[config.mk]
export PLATFORM = ihp-sg13g2
export DESIGN_NAME = mux_nx1_scan
export DESIGN_NICKNAME = d
export VERILOG_FILES = /design/src/rtl/mux_nx1_scan.sv
export SDC_FILE = /design/constraint.sdc
export NUM_CORES = 1
export LEC_CHECK = 0
export BUFFER_PORTS_ARGS = -buffer_cell sg13g2_buf_4
export CORE_MARGIN = 24
export CORE_UTILIZATION = 59
export CTS_CLUSTER_SIZE = 5
export DETAILED_ROUTE_END_ITERATION = 6
export PLACE_DENSITY = 0.84
export SLEW_MARGIN = 10
export SYNTH_ARGS = -nofsm -noshare
export SYNTH_HDL_FRONTEND = slang
export SYNTH_SLANG_ARGS = --single-unit
[constraint.sdc]
create_clock -name clk -period 3 [get_ports clk]
set_input_delay 0.45 -clock clk [delete_from_list [all_inputs] [get_ports clk]]
set_output_delay 0.45 -clock clk [all_outputs]
set_load 0.005 [all_outputs]
[src/rtl/mux_nx1_scan.sv]
// Registered N-to-1 multiplexer with manual select or round-robin scan mode.
// All outputs are registered; a dwell counter paces the scan per channel.
module mux_nx1_scan #(
   parameter int WIDTH    = 8,
   parameter int CHANNELS = 4,
   parameter int SEL_W    = 2,
   parameter int DWELL    = 4
) (
   input  logic                      clk,
   input  logic                      rst,
   input  logic [CHANNELS*WIDTH-1:0] in_bus,
   input  logic [SEL_W-1:0]          slt_line,
   input  logic                      mode,
   input  logic                      en,
   output logic [WIDTH-1:0]          out,
   output logic                      out_valid,
   output logic [SEL_W-1:0]          cur_ch,
   output logic                      ch_wrap
);

   localparam int DW     = $clog2(DWELL) + 1;
   localparam int NSLOTS = 2 ** SEL_W;

   localparam logic [DW-1:0]    DWELL_LAST = DW'(DWELL - 1);
   localparam logic [SEL_W-1:0] CH_LAST    = SEL_W'(CHANNELS - 1);
   localparam logic [SEL_W:0]   CH_COUNT   = (SEL_W + 1)'(CHANNELS);

   typedef enum logic [1:0] {
      IDLE   = 2'd0,
      MANUAL = 2'd1,
      SCAN   = 2'd2
   } state_t;

   state_t             state_q, state_d;
   logic [WIDTH-1:0]   out_q, out_d;
   logic               vld_q, vld_d;
   logic [SEL_W-1:0]   cur_q, cur_d;
   logic               wrap_q, wrap_d;
   logic [DW-1:0]      dwell_q, dwell_d;

   // Unpack the bus into a table covering every select code; unused codes read zero
   // so indexing by any SEL_W value stays in range.
   logic [WIDTH-1:0] ch_w [NSLOTS];

   for (genvar k = 0; k < NSLOTS; k++) begin : g_slot
      if (k < CHANNELS) begin : g_used
         assign ch_w[k] = in_bus[k*WIDTH +: WIDTH];
      end else begin : g_unused
         assign ch_w[k] = '0;
      end
   end

   logic             sel_ok;
   logic             at_last_ch;
   logic [SEL_W-1:0] next_ch;

   assign sel_ok     = ({1'b0, slt_line} < CH_COUNT);
   assign at_last_ch = (cur_q == CH_LAST);
   assign next_ch    = at_last_ch ? '0 : cur_q + SEL_W'(1);

   always_comb begin
      state_d = state_q;
      out_d   = out_q;
      cur_d   = cur_q;
      dwell_d = dwell_q;
      vld_d   = 1'b0;
      wrap_d  = 1'b0;

      if (en) begin
         if (!mode) begin
            state_d = MANUAL;
            if (sel_ok) begin
               out_d = ch_w[slt_line];
               cur_d = slt_line;
               vld_d = 1'b1;
            end
         end else begin
            state_d = SCAN;
            vld_d   = 1'b1;
            if (state_q != SCAN) begin
               // Any entry into scan restarts from channel 0 without a wrap pulse.
               cur_d   = '0;
               dwell_d = '0;
               out_d   = ch_w[0];
            end else if (dwell_q == DWELL_LAST) begin
               cur_d   = next_ch;
               dwell_d = '0;
               out_d   = ch_w[next_ch];
               wrap_d  = at_last_ch;
            end else begin
               dwell_d = dwell_q + DW'(1);
               out_d   = ch_w[cur_q];
            end
         end
      end
   end

   always_ff @(posedge clk) begin
      if (rst) begin
         state_q <= IDLE;
         out_q   <= '0;
         vld_q   <= 1'b0;
         cur_q   <= '0;
         wrap_q  <= 1'b0;
         dwell_q <= '0;
      end else begin
         state_q <= state_d;
         out_q   <= out_d;
         vld_q   <= vld_d;
         cur_q   <= cur_d;
         wrap_q  <= wrap_d;
         dwell_q <= dwell_d;
      end
   end

   assign out       = out_q;
   assign out_valid = vld_q;
   assign cur_ch    = cur_q;
   assign ch_wrap   = wrap_q;

endmodule

==> impl_results.md, run 1 <==
* Outcome: complete, no violations
* Cts hold-fix bufs at 0
* DR WL/cell at between 20 and 30 um
* Fin crit period at 1.71 ns
* CTS tree: built
* Commonest non-fill, non-tap cells in the layout: 54 x buf_4, 28 x o21ai_1, 17 x dfrbpq_1, 17 x tiehi, 16 x mux4_1
* Worst setup EP type: flop
* Worst Path Max Fanout at 8
* Initial antenna violation count at 0
* RSZ-0062 raised after global routing: false
* Clk_skew at 0.00975 ns
* Initial Util at 0.621
* Post-cts resize count at 0
* Post-synth top area share at 0.276
* PwrDens at 157 nW/um^2
* Fin crit share at 0.569
* Pleak at a little under 100 nW
* Hold WC Path Type: flop to flop
* Number of synthesized register bits at 17
* Main flop type after synthesis: dfrbpq_1
* Final-report hold violation count at 0
* Worst Path Required at 3.07 ns
* Clock slew at reported path FFs at 0.05 ns
* R2r setup slk at 1.29 ns
* Filler cell count at 207
* Boundary pin count at 50
* Yosys top cell by area: dfrbpq_1
* Fmax at 586 MHz
* Distinct cell type count after synthesis at 27
* Post-Syn Instances at 173
* Antenna Violating Nets Remaining at 0
* Ys Warns at 1
* Num rows at 18
* GR Overflow Total at 0
* Tot Pwr at 0.591 mW
* DR pass1 iterations at 4
* Post-Syn Area per Cell at between 15 and 20 um^2
* Max-Cap Viols at 0
* WHS Endpoint: dwell_q[2]$_SDFFE_PP0P_
* GRT Overall Usage at 0.0698
* First-pass GRT wire length at 11.0 mm
* Setup crit start kind: flop
* Max-fanout violation count at 0
* Die X at 120 um
* P&R area growth vs syn at 24.7%
* Die height at 120 um
* Worst R2R Start: cur_ch[0]$_SDFFE_PP0P_
* Slew headroom at 0.859
* Critical path class: flop to flop
* Fraction of layout cells with a size suffix above 1 at 0.237
* Mux cell area share after synthesis at 0.298
* Register area share after synthesis at 0.276
* Root buffer cell: buf_4
* Worst-margin pin slew at 0.355 ns
* Simple-Gate Fraction of Synth Area at 0.104
* Worst EP arrival at between 1.5 and 2 ns
* Post-synthesis compound-gate area fraction at 0.203
* Die area at 14300 um^2
* H-Tree Level Count at 2
* Largest net degree at the start of global routing at 9
* Final slew viol count at 0
* Most common cell after layout, fill and taps aside: buf_4
* Vias in the first global route at between 1500 and 2000
* Hold Path Depth at 2
* Final Setup Violations at 0
* Diodes inserted at 0
* Routability cong. at between 0.5 and 0.6
* Reg2reg end: out[0]$_SDFFE_PP0P_
* CTS Sinks at 17
* Mapped Area at between 3000 and 4000 um^2
* Hold path start: dwell_q[2]$_SDFFE_PP0P_
* DRC viols at 0
* Total wire length at 6.95 mm
* Final setup TNS at 0 ns
* DP HPWL at slightly below 6 mm
* Synth top area cells: dfrbpq_1 28%, mux4_1 20%, mux2_1 9.0%, o21ai_1 8.4%, a221oi_1 4.3%
* Peak VDD IR at 1100 uV
* DR iter-0 viols at 167
* Clk buf depth at 2
* Vias per std cell at 6.52
* Worst-Skew Late Latency at 0.19 ns
* Main combinational cell family by area after synthesis: multiplexers
* DR vias at 1598
* FF-to-FF path depth at 7
* Nets at 282
* Post-synthesis xor/xnor area fraction at 0
* Postcts setup bufs at 0
* Port Buffers at ~50
* Clock buffer count from CTS at 5
* Core Region at 4870 um^2
* N_taps at 0
-- cell usage after synthesis, types with 2 or more instances --
master,number
o21ai_1,28
a21oi_1,14
buf_16,2
nand2b_1,12
mux4_1,16
buf_2,3
a21o_1,8
nand2_1,5
dfrbpq_1,17
nor3_1,5
mux2_1,15
inv_1,12
nor2_1,3
a221oi_1,9
nor2b_1,4
buf_4,9
-- logic make-up after synthesis --
kind of cell / count (synthesis)
other: 1
multiplexers: 32
buffers and inverters: 29
AO/OA/AOI/OAI: 59
AND/OR/NAND/NOR: 35
flip-flops: 17
-- where the power goes --
group	internal, mW	switching (mW)
combinational	0.0809	0.0585
clock	0.0643	0.0601
sequential	0.322	0.00542
-- worst max path at each step --
stage | slack [ns] | depth (start not counted) | from | to
final | 1.29 | 7 | cur_ch[0]$_SDFFE_PP0P_ | out[0]$_SDFFE_PP0P_
after global routing | 1.22 | 7 | cur_ch[0]$_SDFFE_PP0P_ | out[0]$_SDFFE_PP0P_
after CTS | 1.29 | 7 | cur_ch[0]$_SDFFE_PP0P_ | out[0]$_SDFFE_PP0P_
after detailed placement | 1.30 | 8 | slt_line[0] | out[0]$_SDFFE_PP0P_
after global placement | 1.36 | 8 | slt_line[0] | out[6]$_SDFFE_PP0P_
after floorplan | 1.76 | 6 | slt_line[0] | out[5]$_SDFFE_PP0P_
-- sequential cells by signal (all words and copies together), names as in the netlist --
register / flops
out: 8
dwell_q: 3
cur_ch: 2
state_q: 2
ch_wrap: 1
out_valid: 1
-- layer usage --
metal	wire (um)	GRT usage
Metal5	0	0
Metal2	3770	0.189
Metal3	2860	0.101
Metal4	322	0
-- critical path, cell delays in order (launching register included) --
cell and delay, ns:
dfrbpq_1 0.27, buf_1 0.30, buf_1 0.29, mux4_1 0.29
mux2_1 0.12, o21ai_1 0.09, a221oi_1 0.09, a21o_1 0.13
-- through the flow --
stage | utilization | cells | instance area [um^2] | hold slack [ns] | worst slack [ns]
2_1_floorplan | - | 189 | 3140 | 0.252 | 1.76
3_3_place_gp | 0.756 | 237 | 3680 | 0.270 | 1.36
3_5_place_dp | 0.756 | 237 | 3680 | 0.277 | 1.30
4_1_cts | 0.774 | 245 | 3770 | 0.291 | 1.29
5_1_grt | 0.774 | 245 | 3770 | 0.310 | 1.22
6_report | 0.774 | 245 | 3770 | 0.288 | 1.29
-- area by class of cell --
cell class / instances / area [um^2] / area share
clock buffers: 5 / 72.6 / 0.0193
clock inverters: 3 / 16.3 / 0.00433
inverters: 13 / 72.6 / 0.0193
multi-input cells: 126 / 1830 / 0.486
flip-flops and latches: 17 / 833 / 0.221
tie cells: 17 / 123 / 0.0327
repair buffers: 64 / 820 / 0.218
Power figures use the tool's default switching activity.
==> run 2: changes to the inputs <==
--- a/config.mk
+++ b/config.mk
@@ -5,12 +5,13 @@
 export SDC_FILE = /design/constraint.sdc
 export NUM_CORES = 1
 export LEC_CHECK = 0
+export ABC_AREA = 1
 export BUFFER_PORTS_ARGS = -buffer_cell sg13g2_buf_4
 export CORE_MARGIN = 24
-export CORE_UTILIZATION = 59
+export CORE_UTILIZATION = 56
 export CTS_CLUSTER_SIZE = 5
 export DETAILED_ROUTE_END_ITERATION = 6
-export PLACE_DENSITY = 0.84
+export PLACE_DENSITY = 0.79
 export SLEW_MARGIN = 10
 export SYNTH_ARGS = -nofsm -noshare
 export SYNTH_HDL_FRONTEND = slang
==> constraint.sdc (replaced) <==
create_clock -name clk -period 1.65 [get_ports clk]
set_input_delay 0.2475 -clock clk [delete_from_list [all_inputs] [get_ports clk]]
set_output_delay 0.2475 -clock clk [all_outputs]
set_load 0.005 [all_outputs]
==> run 2 against run 1 <==
Against the previous run:
- cell area increased by 9.4%
- wire length increased by 20%
- global-route usage is 0.39 points higher
- sequential cell count is the same
- maximum frequency increased by 26%
- non-clock buffer count is 6 higher
- critical endpoint is now out[7]$_SDFFE_PP0P_
- largest cell class unchanged
- largest power group unchanged
- highest routed layer unchanged
==> impl_results.md, run 2 <==
* Outcome: complete, no violations (unchanged)
* Port Buffers at 49 (unchanged)
* Worst setup EP type: flop (unchanged)
* Worst Path Max Fanout at 8 (unchanged)
* Max-Cap Viols at 0 (unchanged)
* Count leader, synth: nand2_1 (was o21ai_1)
* RSZ-0062 raised after global routing: false (unchanged)
* Postcts setup bufs at 0 (unchanged)
* PwrDens at 265 nW/um^2 (was 157 nW/um^2)
* Worst-margin pin slew at 0.400 ns (was 0.355 ns)
* Clock slew at reported path FFs at 0.04 ns (was 0.05 ns)
* First-pass GRT wire length at 13.3 mm (was 11.0 mm)
* Final setup TNS at 0 ns (unchanged)
* Crit path max-delay family: simple AND/OR/NAND/NOR gates (was buffers and inverters)
* Psw at 0.267 mW (was 0.124 mW)
* Post-synth top cells: 77 x nand2_1, 51 x a21oi_1, 29 x nand3_1 (was 28 x o21ai_1, 17 x dfrbpq_1, 16 x mux4_1)
* Post-Syn Instances at 297 (was 173)
* Synth top area cells: dfrbpq_1 25%, nand2_1 17%, a21oi_1 14%, nand3_1 7.8%, nor2_1 4.7% (was dfrbpq_1 28%, mux4_1 20%, mux2_1 9.0%, o21ai_1 8.4%, a221oi_1 4.3%)
* Fin crit period at 1.35 ns (was 1.71 ns)
* Critical path class: flop to flop (unchanged)
* Die area at 15800 um^2 (was 14300 um^2)
* Register area share after synthesis at 0.247 (was 0.276)
* DRC viols at 0 (unchanged)
* Hold WC Path Type: input port to flop (was flop to flop)
* Most common cell after layout, fill and taps aside: nand2_1 (was buf_4)
* N_taps at 0 (unchanged)
* Clock buffer count from CTS at 5 (unchanged)
* Distinct cell type count after synthesis at 24 (was 27)
* P_int at 0.827 mW (was 0.467 mW)
* Final slew viol count at 0 (unchanged)
* Critical Path Slowest Stage Cell: dfrbpq_1 (was buf_1)
* Final worst slack at 0.295 ns (was 1.29 ns)
* Clk_skew at 0.00145 ns (was 0.00975 ns)
* Post-cts resize count at 0 (unchanged)
* Fraction of layout cells with a size suffix above 1 at 0.206 (was 0.237)
* CTS Sinks at 17 (unchanged)
* Total wire length at 8.31 mm (was 6.95 mm)
* Peak VDD IR at 2180 uV (was 1100 uV)
* CTS tree: built (unchanged)
* Cts hold-fix bufs at 0 (unchanged)
* Pleak at 110 nW (was 99.0 nW)
* CP cell instances: buf_1, nor2_2, buf_1, nand2_1, nor2b_1, nand2_1, nand3_1, nand2_1, nand2_2, a21oi_2 (was buf_1, buf_1, mux4_1, mux2_1, o21ai_1, a221oi_1, a21o_1)
* Max-fanout violation count at 0 (unchanged)
* Vias per std cell at 5.65 (was 6.52)
* DR WL/cell at 22.2 um (was 28.4 um)
* Largest net degree at the start of global routing at 9 (unchanged)
* Initial antenna violation count at 0 (unchanged)
* CP Buf/Inv Count at 2 (unchanged)
* Nets at 411 (was 282)
* Root buffer cell: buf_4 (unchanged)
* Sw Share at 0.244 (was 0.210)
* Fin crit share at 0.821 (was 0.569)
* Yosys top cell by area: dfrbpq_1 (unchanged)
* Post-Syn Area per Cell at 11.4 um^2 (was 17.5 um^2)
* Ys Warns at 1 (unchanged)
* Post-synth top area share at 0.247 (was 0.276)
* DP Worst Slack at 0.315 ns (was 1.30 ns)
* Worst Path Required at 1.71 ns (was 3.07 ns)
* Die height at 126 um (was 120 um)
* Mapped Area at 3370 um^2 (was 3020 um^2)
* Antenna Violating Nets Remaining at 0 (unchanged)
* P&R area growth vs syn at 22.2% (was 24.7%)
* Final Setup Violations at 0 (unchanged)
* Commonest non-fill, non-tap cells in the layout: 77 x nand2_1, 54 x buf_4, 51 x a21oi_1 (was 54 x buf_4, 28 x o21ai_1, 17 x dfrbpq_1, 17 x tiehi, 16 x mux4_1)
* Slowest Stage Delay on Critical Path at 0.24 ns (was 0.30 ns)
* H-Tree Level Count at 2 (unchanged)
* Number of synthesized register bits at 17 (unchanged)
* Boundary pin count at 50 (unchanged)
* Diodes inserted at 0 (unchanged)
* Vias in the first global route at 2110 (was 1636)
* DP HPWL at 6.88 mm (was 5.83 mm)
* Routability cong. at 0.506 (was 0.525)
* Worst-Skew Late Latency at 0.18 ns (was 0.19 ns)
* Main flop type after synthesis: dfrbpq_1 (unchanged)
* GR Overflow Total at 0 (unchanged)
* Seq pwr share at 0.545 (was 0.554)
* Die X at 126 um (was 120 um)
* Clock power frac at 0.198 (was 0.210)
* Fmax at 738 MHz (was 586 MHz)
* DR vias at 2112 (was 1598)
* Worst EP arrival at 1.42 ns (was 1.78 ns)
* Initial Util at 0.608 (was 0.621)
* GRT Overall Usage at 0.0737 (was 0.0698)
* Clk buf depth at 2 (unchanged)
* Most common cell on crit path: nand2_1 (was buf_1)
* DR iter-0 viols at 185 (was 167)
* Slew headroom at 0.840 (was 0.859)
* Core Region at 5550 um^2 (was 4870 um^2)
* Final-report hold violation count at 0 (unchanged)
* Combinational power share at 0.257 (was 0.236)
* Setup crit start kind: flop (unchanged)
* Max reg flops at 8 (unchanged)
* DR pass1 iterations at 4 (unchanged)
* Num rows at 19 (was 18)
-- run 2: power by group through the flow --
stage	sequential (mW)	combinational [mW]	clock (mW)
final	0.596	0.281	0.217
after global routing	0.598	0.313	0.240
after CTS	0.596	0.280	0.221
after detailed placement	0.602	0.279	0
after global placement	0.601	0.275	0
after floorplan	0.598	0.181	0
-- run 2: worst reg2reg max path: cells and delay by family (launching register included) --
| family | cells | stage delay [ns] |
|---|---|---|
| flip-flops | 1 | 0.24 |
| buffers and inverters | 2 | 0.39 |
| AND/OR/NAND/NOR | 7 | 0.55 |
| AO/OA/AOI/OAI | 1 | 0.06 |
-- run 2: layout make-up --
cell class / instances / area, um^2
sequential: 17 / 833
inverter: 23 / 142
fill: 298 / 1430
timing repair buffer: 70 / 864
tie: 17 / 123
clock buffer: 5 / 72.6
clock inverter: 3 / 16.3
multi-input combinational: 239 / 2070
-- run 2: kinds of logic after synthesis --
| logic type | Yosys count | synth area share |
|---|---|---|
| AND/OR/NAND/NOR | 164 | 0.398 |
| AO/OA/AOI/OAI | 75 | 0.216 |
| flip-flops | 17 | 0.247 |
| other | 1 | 0.00215 |
| buffers and inverters | 40 | 0.137 |
-- run 2: worst paths after layout --
path / start / end / slack [ns] / cells past startpoint
setup / recovery: cur_ch[1]$_SDFFE_PP0P_ / out[7]$_SDFFE_PP0P_ / 0.30 / 10
setup reg to reg: cur_ch[1]$_SDFFE_PP0P_ / out[7]$_SDFFE_PP0P_ / 0.30 / 10
hold reg to reg: dwell_q[2]$_SDFFE_PP0P_ / dwell_q[2]$_SDFFE_PP0P_ / 0.30 / 2
hold / removal: rst / out[3]$_SDFFE_PP0P_ / 0.22 / 2
-- run 2: per-stage QoR --
stage               power (mW)  instances  utilization  hold slack (ns)  instance area, um^2
floorplan                0.779        313            -            0.263                 3490
global placement         0.876        366        0.727            0.285                 4030
detailed placement       0.881        366        0.727            0.285                 4030
CTS                       1.10        374        0.743            0.214                 4120
global route              1.15        374        0.743            0.208                 4120
finish                    1.09        374        0.743            0.216                 4120
-- run 2: per-layer routing --
layer	part of all wire	GRT usage	up-vias	wire (um)
Metal1	-	-	1126	-
Metal2	0.53	0.193	903	4410
Metal3	0.43	0.111	83	3540
Metal4	0.043	0	0	357
Metal5	0	0	-	0
==> run 3: changes to the inputs <==
--- a/config.mk
+++ b/config.mk
@@ -5,10 +5,10 @@
 export SDC_FILE = /design/constraint.sdc
 export NUM_CORES = 1
 export LEC_CHECK = 0
-export ABC_AREA = 1
+export ABC_AREA = 0
 export BUFFER_PORTS_ARGS = -buffer_cell sg13g2_buf_4
 export CORE_MARGIN = 24
-export CORE_UTILIZATION = 56
+export CORE_UTILIZATION = 55
 export CTS_CLUSTER_SIZE = 5
 export DETAILED_ROUTE_END_ITERATION = 6
 export PLACE_DENSITY = 0.79
==> constraint.sdc (replaced) <==
create_clock -name clk -period 1.26 [get_ports clk]
set_input_delay 0.189 -clock clk [delete_from_list [all_inputs] [get_ports clk]]
set_output_delay 0.189 -clock clk [all_outputs]
set_load 0.005 [all_outputs]
==> run 3 against run 2 <==
Against the previous run:
- wire length down 12%
- setup slack worse by 0.24 ns
- power up 29%
- combinational power up 22%
- first-iteration DRC count up 0.54%
- count of clock-buffer cells in the layout unchanged
- largest cell class unchanged
- largest power group unchanged
- highest routed layer unchanged
==> impl_results.md, run 3 (synthesis results as in run 1) <==
* Worst EP arrival at 1.29 ns (was 1.42 ns)
* PwrDens at 366 nW/um^2 (was 265 nW/um^2)
* Worst Path Max Fanout at 4 (was 8)
* Worst setup EP type: flop (unchanged)
* Hold_ws at 0.147 ns (was 0.216 ns)
* Num rows at 18 (was 19)
* Critical Path Slowest Stage Cell: mux4_1 (was dfrbpq_1)
* GRT Overall Usage at 0.0699 (was 0.0737)
* Root buffer cell: buf_4 (unchanged)
* Antenna Violating Nets Remaining at 0 (unchanged)
* Clock slew at reported path FFs at 0.05 ns (was 0.04 ns)
* Clk_skew at 0.00816 ns (was 0.00145 ns)
* DP HPWL at 6.07 mm (was 6.88 mm)
* CP cell instances: buf_1, mux4_1, mux2_1, o21ai_1, a221oi_1, a21o_1 (was buf_1, nor2_2, buf_1, nand2_1, nor2b_1, nand2_1, nand3_1, nand2_1, nand2_2, a21oi_2)
* Clock buffer count from CTS at 5 (unchanged)
* Slowest Stage Delay on Critical Path at 0.28 ns (was 0.24 ns)
* N_taps at 0 (unchanged)
* Vias per std cell at 6.50 (was 5.65)
* Fmax at 830 MHz (was 738 MHz)
* Nets at 290 (was 411)
* Postcts setup bufs at 0 (unchanged)
* Worst-margin pin slew at 0.333 ns (was 0.400 ns)
* First-pass GRT wire length at 11.3 mm (was 13.3 mm)
* Routability cong. at 0.552 (was 0.506)
* Die X at 122 um (was 126 um)
* Setup crit start kind: flop (unchanged)
* P&R area growth vs syn at 28.0% (was 22.2%)
* Total wire length at 7.32 mm (was 8.31 mm)
* Fin util at 0.769 (was 0.743)
* DR iter-0 viols at 186 (was 185)
* DRC viols at 0 (unchanged)
* GR Overflow Total at 0 (unchanged)
* Metal4 GRT Util at 0.00579 (was 0)
* DR WL/cell at 28.9 um (was 22.2 um)
* Max-fanout violation count at 0 (unchanged)
* Fraction of layout cells with a size suffix above 1 at 0.265 (was 0.206)
* H-Tree Level Count at 2 (unchanged)
* Max-Cap Viols at 0 (unchanged)
* FF-to-FF path depth at 6 (was 10)
* Hold WC Path Type: input port to flop (unchanged)
* Clk buf depth at 2 (unchanged)
* Slew headroom at 0.867 (was 0.840)
* Pleak at 102 nW (was 110 nW)
* Final slew viol count at 0 (unchanged)
* Peak VDD IR at 4930 uV (was 2180 uV)
* Fin crit period at 1.21 ns (was 1.35 ns)
* Boundary pin count at 50 (unchanged)
* Largest net degree at the start of global routing at 9 (unchanged)
* Port Buffers at 49 (unchanged)
* DP Worst Slack at 0.0463 ns (was 0.315 ns)
* Final-report hold violation count at 0 (unchanged)
* Final Setup Violations at 0 (unchanged)
* CTS tree: built (unchanged)
* Fin crit share at 0.957 (was 0.821)
* Diodes inserted at 0 (unchanged)
* Commonest non-fill, non-tap cells in the layout: 56 x buf_4, 28 x o21ai_1, 17 x tiehi (was 77 x nand2_1, 54 x buf_4, 51 x a21oi_1)
* Outcome: complete, no violations (unchanged)
* Filler cell count at 221 (was 298)
* GR Util Metal3 at 0.0951 (was 0.111)
* Max reg flops at 8 (unchanged)
* Most common cell after layout, fill and taps aside: buf_4 (was nand2_1)
* Final worst slack at 0.0547 ns (was 0.295 ns)
* CTS Sinks at 17 (unchanged)
* DR vias at 1644 (was 2112)
* Metal4 wire length at 341 um (was 357 um)
* Die height at 122 um (was 126 um)
* GRT Max-Usage Layer: Metal2 (unchanged)
* Die area at 14900 um^2 (was 15800 um^2)
* Worst Path Required at 1.34 ns (was 1.71 ns)
* Hold Path Depth at 2 (unchanged)
* Metal2 Use GR at 0.191 (was 0.193)
* Initial antenna violation count at 0 (unchanged)
* WL Metal3 at 2.98 mm (was 3.54 mm)
* Critical path class: flop to flop (unchanged)
* Core Region at 5030 um^2 (was 5550 um^2)
* Vias in the first global route at 1697 (was 2110)
* DR pass1 iterations at 4 (unchanged)
* Initial Util at 0.601 (was 0.608)
* RSZ-0062 raised after global routing: true (was false)
* Worst-Skew Late Latency at 0.19 ns (was 0.18 ns)
* Metal2 WL at 4.00 mm (was 4.41 mm)
-- run 3: changes by cell type in the layout (fill, tap and decap cells not counted), sizes merged, moves of 2 or more --
cell    change
a221oi      +9
nor2b       -9
a22oi       -5
nand3      -28
a21oi      -41
a21o        +3
inv        -10
mux4       +16
mux2       +16
nand2b     +11
nand2      -83
nor2       -22
o21ai      +18
buf         +2
-- run 3: worst max-delay path: cells and delay by family (launching register included) --
kind	cells	cell delay [ns]
AOI/OAI and AO/OA	3	0.32
buffers and inverters	1	0.17
DFF	1	0.21
muxes	2	0.40
-- run 3: where the power goes --
part | total, mW | switching (mW) | internal (mW)
Clock | 0.292 | 0.139 | 0.153
Combinational | 0.343 | 0.145 | 0.198
Sequential | 0.780 | 0.0130 | 0.767
-- run 3: through the flow --
step	area [um^2]	total power, mW	TNS, ns	std cells
after floorplan	3140	0.987	0	189
after global placement	3780	1.11	0	245
after detailed placement	3780	1.13	0	245
after CTS	3860	1.42	0	253
after global routing	3870	1.47	-0.0651	253
final	3870	1.42	0	253
-- run 3: layout make-up --
type                       instances  area, um^2  area share
timing repair buffer              72         918       0.237
multi-input combinational        126        1830       0.473
tie                               17         123      0.0319
clock inverter                     3        16.3     0.00422
sequential                        17         835       0.216
inverter                          13        72.6      0.0188
clock buffer                       5        72.6      0.0188
-- run 3: path summary, 6_finish.rpt --
| check | from | to | slack, ns |
|---|---|---|---|
| hold reg to reg | dwell_q[2]$_SDFFE_PP0P_ | dwell_q[2]$_SDFFE_PP0P_ | 0.29 |
| setup reg to reg | cur_ch[1]$_SDFFE_PP0P_ | out[6]$_SDFFE_PP0P_ | 0.05 |
| hold / removal | rst | out_valid$_SDFF_PP0_ | 0.15 |
| setup / recovery | cur_ch[1]$_SDFFE_PP0P_ | out[6]$_SDFFE_PP0P_ | 0.05 |
-- run 3: what timing repair did --
item,CTS,global route
endpoints found under the hold margin,0,0
hold buffers,0,0
resized for setup,0,2
endpoints found under the setup margin,0,6
-- run 3: per-layer routing --
| layer | share of wire | vias up |
|---|---|---|
| Metal1 | - | 823 |
| Metal2 | 0.55 | 765 |
| Metal3 | 0.41 | 56 |
| Metal4 | 0.047 | 0 |
| Metal5 | 0 | - |
